--- src/rtl/ball_engine.sv ---
// Pong ball engine: fixed-point position integration driven by registered sin/cos
// lookups, with serve/play/hold sequencing, wall and paddle reflection, and miss detection.

module ball_engine_sin #(
    parameter int TW = 6
) (
    input  logic              clk,
    input  logic [TW-1:0]     theta,
    output logic signed [7:0] val
);
    logic [5:0] a;
    logic [4:0] k;
    logic [6:0] mag;
    logic [7:0] m8;

    // Table is built for 64 steps per turn; other resolutions map onto it.
    generate
        if (TW >= 6) begin : g_trunc
            assign a = theta[TW-1 -: 6];
        end else begin : g_pad
            assign a = {theta, {(6-TW){1'b0}}};
        end
    endgenerate

    function automatic logic [6:0] qtab(input logic [4:0] i);
        case (i)
            5'd0:  qtab = 7'd0;   5'd1:  qtab = 7'd12;  5'd2:  qtab = 7'd25;
            5'd3:  qtab = 7'd37;  5'd4:  qtab = 7'd49;  5'd5:  qtab = 7'd60;
            5'd6:  qtab = 7'd71;  5'd7:  qtab = 7'd81;  5'd8:  qtab = 7'd90;
            5'd9:  qtab = 7'd98;  5'd10: qtab = 7'd106; 5'd11: qtab = 7'd112;
            5'd12: qtab = 7'd117; 5'd13: qtab = 7'd122; 5'd14: qtab = 7'd125;
            5'd15: qtab = 7'd126; default: qtab = 7'd127;
        endcase
    endfunction

    always_comb begin
        k   = a[4] ? (5'd16 - {1'b0, a[3:0]}) : {1'b0, a[3:0]};
        mag = qtab(k);
        m8  = {1'b0, mag};
    end

    always_ff @(posedge clk)
        val <= a[5] ? $signed(-m8) : $signed(m8);
endmodule

module ball_engine #(
    parameter int POS_BITS    = 4,
    parameter int FRAC_BITS   = 12,
    parameter int THETA_WIDTH = 6,
    parameter int SPEED_WIDTH = 5,
    parameter int PADDLE_LEN  = 4,
    parameter int HOLD_TICKS  = 8
) (
    input  logic                   clk,
    input  logic                   reset,
    input  logic                   tick,
    input  logic                   serve,
    input  logic [THETA_WIDTH-1:0] serve_theta,
    input  logic [SPEED_WIDTH-1:0] speed,
    input  logic [POS_BITS-1:0]    paddle_l,
    input  logic [POS_BITS-1:0]    paddle_r,
    output logic [POS_BITS-1:0]    x,
    output logic [POS_BITS-1:0]    y,
    output logic [THETA_WIDTH-1:0] theta,
    output logic                   in_play,
    output logic                   wall_hit,
    output logic                   paddle_hit,
    output logic                   miss_l,
    output logic                   miss_r
);
    localparam int P  = POS_BITS + FRAC_BITS;
    localparam int D  = 8 + SPEED_WIDTH;
    localparam int CW = $clog2(HOLD_TICKS) + 1;
    localparam logic [P-1:0]           CENTRE    = {1'b1, {(P-1){1'b0}}};
    localparam logic [P-1:0]           PMAX      = '1;
    localparam logic [THETA_WIDTH-1:0] QTR       = {2'b01, {(THETA_WIDTH-2){1'b0}}};
    localparam logic [THETA_WIDTH-1:0] HALF      = {2'b10, {(THETA_WIDTH-2){1'b0}}};
    localparam logic [POS_BITS:0]      PLEN_M1   = (POS_BITS+1)'(PADDLE_LEN - 1);
    localparam logic [CW-1:0]          HOLD_LAST = CW'(HOLD_TICKS - 1);

    typedef enum logic [1:0] {IDLE, SETTLE, MOVE, HOLD} state_t;

    state_t                   state, state_n;
    logic [P-1:0]             h, v, h_n, v_n, v_clamp;
    logic [THETA_WIDTH-1:0]   theta_n, t_vref, theta_cos;
    logic                     settle, settle_n;
    logic [CW-1:0]            cnt, cnt_n;
    logic                     wall_n, paddle_n, miss_l_n, miss_r_n;
    logic signed [7:0]        sin_v, cos_v;
    logic signed [D-1:0]      dx, dy;
    logic signed [P:0]        sum_h, sum_v;
    logic                     h_under, h_over, v_under, v_over, on_pad;
    logic [POS_BITS:0]        y_new, pad_top;

    assign theta_cos = theta + QTR;

    ball_engine_sin #(.TW(THETA_WIDTH)) u_sin (.clk(clk), .theta(theta),     .val(sin_v));
    ball_engine_sin #(.TW(THETA_WIDTH)) u_cos (.clk(clk), .theta(theta_cos), .val(cos_v));

    assign dx = $signed({{SPEED_WIDTH{cos_v[7]}}, cos_v}) * $signed({{8{speed[SPEED_WIDTH-1]}}, speed});
    assign dy = $signed({{SPEED_WIDTH{sin_v[7]}}, sin_v}) * $signed({{8{speed[SPEED_WIDTH-1]}}, speed});
    assign sum_h = $signed({1'b0, h}) + $signed({{(P+1-D){dx[D-1]}}, dx});
    assign sum_v = $signed({1'b0, v}) + $signed({{(P+1-D){dy[D-1]}}, dy});

    // The step is tiny versus the range, so bit P means "below 0" for a negative
    // step and "at or above 2^P" for a positive one.
    assign h_under = dx[D-1]  & sum_h[P];
    assign h_over  = ~dx[D-1] & sum_h[P];
    assign v_under = dy[D-1]  & sum_v[P];
    assign v_over  = ~dy[D-1] & sum_v[P];

    assign v_clamp = v_under ? '0 : (v_over ? PMAX : sum_v[P-1:0]);
    assign y_new   = {1'b0, v_clamp[P-1 -: POS_BITS]};
    assign pad_top = {1'b0, h_under ? paddle_l : paddle_r};
    assign on_pad  = (y_new >= pad_top) && (y_new <= pad_top + PLEN_M1);

    always_comb begin
        state_n  = state;
        h_n      = h;
        v_n      = v;
        theta_n  = theta;
        t_vref   = theta;
        settle_n = 1'b0;
        cnt_n    = cnt;
        wall_n   = 1'b0;
        paddle_n = 1'b0;
        miss_l_n = 1'b0;
        miss_r_n = 1'b0;
        case (state)
            IDLE: begin
                h_n   = CENTRE;
                v_n   = CENTRE;
                cnt_n = '0;
                if (serve) begin
                    theta_n = serve_theta;
                    state_n = SETTLE;
                end
            end
            SETTLE: state_n = MOVE;
            MOVE: begin
                if (tick && !settle) begin
                    if ((h_under || h_over) && !on_pad) begin
                        miss_l_n = h_under;
                        miss_r_n = h_over;
                        state_n  = HOLD;
                    end else begin
                        h_n      = h_under ? '0 : (h_over ? PMAX : sum_h[P-1:0]);
                        v_n      = v_clamp;
                        t_vref   = (v_under || v_over) ? -theta : theta;
                        theta_n  = (h_under || h_over) ? HALF - t_vref : t_vref;
                        wall_n   = v_under || v_over;
                        paddle_n = h_under || h_over;
                        // LUTs need a cycle to follow the new angle.
                        settle_n = (theta_n != theta);
                    end
                end
            end
            HOLD: begin
                if (tick) begin
                    if (cnt == HOLD_LAST) begin
                        state_n = IDLE;
                        cnt_n   = '0;
                        h_n     = CENTRE;
                        v_n     = CENTRE;
                    end else begin
                        cnt_n = cnt + 1'b1;
                    end
                end
            end
            default: state_n = IDLE;
        endcase
    end

    always_ff @(posedge clk) begin
        if (reset) begin
            state      <= IDLE;
            h          <= CENTRE;
            v          <= CENTRE;
            theta      <= '0;
            settle     <= 1'b0;
            cnt        <= '0;
            wall_hit   <= 1'b0;
            paddle_hit <= 1'b0;
            miss_l     <= 1'b0;
            miss_r     <= 1'b0;
        end else begin
            state      <= state_n;
            h          <= h_n;
            v          <= v_n;
            theta      <= theta_n;
            settle     <= settle_n;
            cnt        <= cnt_n;
            wall_hit   <= wall_n;
            paddle_hit <= paddle_n;
            miss_l     <= miss_l_n;
            miss_r     <= miss_r_n;
        end
    end

    assign x       = h[P-1 -: POS_BITS];
    assign y       = v[P-1 -: POS_BITS];
    assign in_play = (state == SETTLE) || (state == MOVE);
endmodule

--- config.mk ---
export PLATFORM = asap7
export DESIGN_NAME = ball_engine
export DESIGN_NICKNAME = d
export VERILOG_FILES = /design/src/rtl/ball_engine.sv
export SDC_FILE = /design/constraint.sdc
export NUM_CORES = 1
export LEC_CHECK = 0
export BUFFER_PORTS_ARGS = -buffer_cell BUFx2_ASAP7_75t_R
export CAP_MARGIN = 20
export CELL_PAD_IN_SITES_DETAIL_PLACEMENT = 1
export CELL_PAD_IN_SITES_GLOBAL_PLACEMENT = 1
export CORE_MARGIN = 2
export CORE_UTILIZATION = 25
export CORNER = TC
export DETAILED_ROUTE_END_ITERATION = 12
export GPL_TIMING_DRIVEN = 0
export PLACE_DENSITY_LB_ADDON = 0.1
export SLEW_MARGIN = 15
export SYNTH_ARGS = -nofsm -noshare
export SYNTH_HDL_FRONTEND = slang
export SYNTH_HIERARCHICAL = 1
export SYNTH_MINIMUM_KEEP_SIZE = 0
export SYNTH_SLANG_ARGS = --single-unit
--- constraint.sdc ---
# times in ps, capacitances in fF
create_clock -name clk -period 2410 [get_ports clk]
set_input_delay 482 -clock clk [delete_from_list [all_inputs] [get_ports clk]]
set_output_delay 482 -clock clk [all_outputs]
set_load 0.5 [all_outputs]
==> results.txt <==
The run finished with clean final reports. The average cell area after synthesis works out to 0.1165 sq um. Together, buffers and inverters on the worst path number 7.

The detail route stage leaves a number of antenna-violating nets equal to 0. Max-cap violations in this run came to 0. The fraction of final layout cells sized beyond drive strength 1 was 44.47%.

Detailed routing inserted a total of 10570 vias. The time the final worst path needs with I/O delays and setup was 1595 ps. The run gives 27.15% as the final design utilization.

The detailed-route DRC error count is 0, and the growth of design area from synthesis to finish is 7.491%. Counting the buffers created by CTS gives 9. The remaining global-route overflow is 0. The run gives 5.853% as the total global routing track utilization. Leaving out fill and tap cells, the most frequent cells in the layout are 145 x INVx1_ASAP7_75t_R, 100 x BUFx2_ASAP7_75t_R, 88 x AND2x2_ASAP7_75t_R. Prior to clock tree synthesis, the placed netlist has a worst setup slack of 741.2 ps. Destination of the worst register-to-register timing path: h[14].

The largest single stage delay on the critical path is 122 ps. The tools report the total I/O pin count as 42. In the post-route analysis, the smallest setup slack over all paths is 815.0 ps.

The critical path in this run is classified as in2reg. Setup repair after global routing left no endpoint under its margin. The routed design has 3710 microns of wire.

Clock tree skew after final layout: 4.938 ps. TritonCTS built the clock tree. The measured slew at the worst slew-check pin came out at 203.9 ps. The run gives 0 as the final antenna diode count.

The signal arrival time at the worst endpoint was 1640 ps. For this design, the slowest cell found on the critical path is FAx1_ASAP7_75t_R. The combined area of all synthesized cells is 136.8 sq um.

The worst hold path depth is 1, and the top achievable clock speed is 627.0 MHz. Counting cells, the worst reg-to-reg path comes to 26. The clock tree synthesis step divided the H-tree into 3 levels. The startpoint of the worst register-to-register path was u_sin/val[0]. Summed over all cells, the static leakage comes to 131.0 nW.

Number of global-route vias before repair: 9979. For this design the ratio of total power to cell area is 3271 nW/um^2. The clock latency at the later pin of the worst-skew pair came out at 58 ps.

The share of async-settable or async-resettable flops after synthesis is 0%, and the placed cell area is 144.8 sq um. Sequential elements use 13.85% of the synthesized area. The critical path crosses 27 cells after its start point. The number of register bits inferred by synthesis is 65, and the maximum fanout along the worst path is 10.

The clock net in this run drives a total of 65 sinks. The number of failing hold endpoints at the final stage was 0. The required time at the endpoint of the critical path is 2455 ps. Setup total negative slack on the finished layout was measured at 0 ps. The die area is 750.4 sq um.

STA classifies the critical path endpoint as a flip-flop. The tools report the count of pins over their slew limit as 0. The most critical setup path has its endpoint at h[14]. The worst hold path belongs to the class reg2reg. For this configuration, the core starts out at a cell density of 25.26%. The first detailed-routing pass took 4 iterations. The final weighted congestion in routability-driven placement was 0.5470; the via-per-instance ratio was 7.542. The final-report setup violation count is 0.

Most frequent cell on the critical path: FAx1_ASAP7_75t_R. In this run, post-CTS repair resized a total of 0 instances. Clock tree synthesis selected as its root buffer the cell BUFx8_ASAP7_75t_R. For the floorplan row count, the log shows 86. The most critical setup path has its startpoint at speed[4]. The count of buffers added by post-CTS timing repair for setup was 0; the number of port buffers was 40. Entering global routing, the biggest net connects 14 pins. For the number of distinct library cells after synthesis, the log shows 51.

Dominant delay contributor by cell family on the critical path: adder cells. Most frequently used flop master after synthesis: DFFHQNx1_ASAP7_75t_R. The library cell used most frequently in the layout, excluding fill and tap cells, is INVx1_ASAP7_75t_R. Clock-pin slew was measured on the worst setup and hold paths at 18 ps. The startpoint kind of the worst setup timing path was an input port.

The number of DRC markers in iteration 0 came out at 231. For the final-stage net count, the log shows 1306. For the number of buffers added to fix hold violations after cts, the log shows 0. The area of the core came out at 541.7 sq um. During synthesis, Yosys emitted a total of 34 warnings.

For this run, the number of standard cells in the final layout without fillers is 1402. The worst-case IR drop observed on VDD is 0.0009641 V. The first global-routing pass estimated 5640 microns of wire.

Dividing the detail-routed wire length by the instance count gives 2.646 microns. In the finished design, the share of the clock period the worst path needs comes to 66.18%. The net count of the mapped netlist is 1255. The logs give 36.28% for the worst-case headroom to the max-slew limit and 2 for the maximum clock path buffer count. For the number of cells after detailed placement, the log shows 1386. From left edge to right edge, the die measures 27.39 microns.

The floorplan die height was 27.39 microns; the final non-filler cell area was 147.1 sq um. Summed over all nets, the half-perimeter wirelength after detailed placement is 2944 microns. The setup check on the worst reg-to-reg path leaves a slack of 1279 ps. For the gate count after technology mapping, the log shows 1174.
## how the worst min path moves through the flow
stage          slack [ps]    from      to
3_5_place_dp           54  cnt[3]  cnt[3]
5_1_grt                56  cnt[3]  cnt[3]
4_1_cts                55  cnt[3]  cnt[3]
3_3_place_gp           54  cnt[3]  cnt[3]
2_1_floorplan          52  cnt[3]  cnt[3]
6_report               55  cnt[3]  cnt[3]
## state kept, by name, summed over array words and instances, names as in the netlist
| signal | count |
|---|---|
| paddle_hit | 1 |
| v | 16 |
| miss_l | 1 |
| miss_r | 1 |
| h | 16 |
| cnt | 4 |
| theta | 6 |
| wall_hit | 1 |
| state | 2 |
| u_cos/val | 8 |
| u_sin/val | 8 |
| settle | 1 |
## cell usage after synthesis (27+ instances only)
cell type | count | area share, %
DFFHQNx1_ASAP7_75t_R | 65 | 14
NOR2x1_ASAP7_75t_R | 49 | 3.1
OR3x1_ASAP7_75t_R | 33 | 2.1
FAx1_ASAP7_75t_R | 58 | 8.7
NAND2x1_ASAP7_75t_R | 66 | 4.2
BUFx2_ASAP7_75t_R | 60 | 3.2
AND3x1_ASAP7_75t_R | 48 | 3.1
MAJx2_ASAP7_75t_R | 27 | 2.6
AO21x1_ASAP7_75t_R | 79 | 5.1
INVx1_ASAP7_75t_R | 145 | 4.6
XNOR2x2_ASAP7_75t_R | 67 | 7.9
OA21x2_ASAP7_75t_R | 74 | 5.5
OA211x2_ASAP7_75t_R | 58 | 4.9
AND2x2_ASAP7_75t_R | 88 | 5.6
## where the power goes
group	total [mW]	switching (mW)	internal, mW
Combinational	0.403	0.206	0.198
Sequential	0.0477	0.00466	0.0430
Clock	0.0302	0.0152	0.0150
## routing by layer
layer / GRT usage, % / share of wire (%) / wire [microns]
M7: 0 / 0 / 0
M6: 0 / 0 / 0
M4: 1.203 / 4.1 / 152
M3: 12.03 / 50 / 1869
M2: 13.80 / 44 / 1630
M5: 1.157 / 1.5 / 57
## metrics by stage
stage,hold WS (ps),power (mW)
finish,54.53,0.4811
global route,55.72,0.5055
CTS,54.88,0.4875
detailed placement,53.92,0.4565
global placement,54.07,0.4560
floorplan,51.95,0.4144
## layout make-up
| class | count | area [sq um] |
|---|---|---|
| Multi-Input combinational cell | 883 | 104.7 |
| Clock inverter | 6 | 0.6269 |
| Inverter | 146 | 6.401 |
| Buffer | 80 | 6.794 |
| Sequential cell | 65 | 18.95 |
| Tap cell | 172 | 5.016 |
| Timing Repair Buffer | 40 | 2.916 |
| Fill cell | 2938 | 394.6 |
| Clock buffer | 10 | 1.691 |
## kinds of logic after synthesis
logic type / after synthesis / share of synthesized area (%)
AO/OA/AOI/OAI: 352 / 30.73
XOR/XNOR: 91 / 10.69
flip-flops: 65 / 13.85
adder cells (fa/ha/maj): 85 / 11.24
AND/OR/NAND/NOR: 355 / 23.84
buffers and inverters: 226 / 9.644
Note: power is estimated with default switching activity, not from simulation.
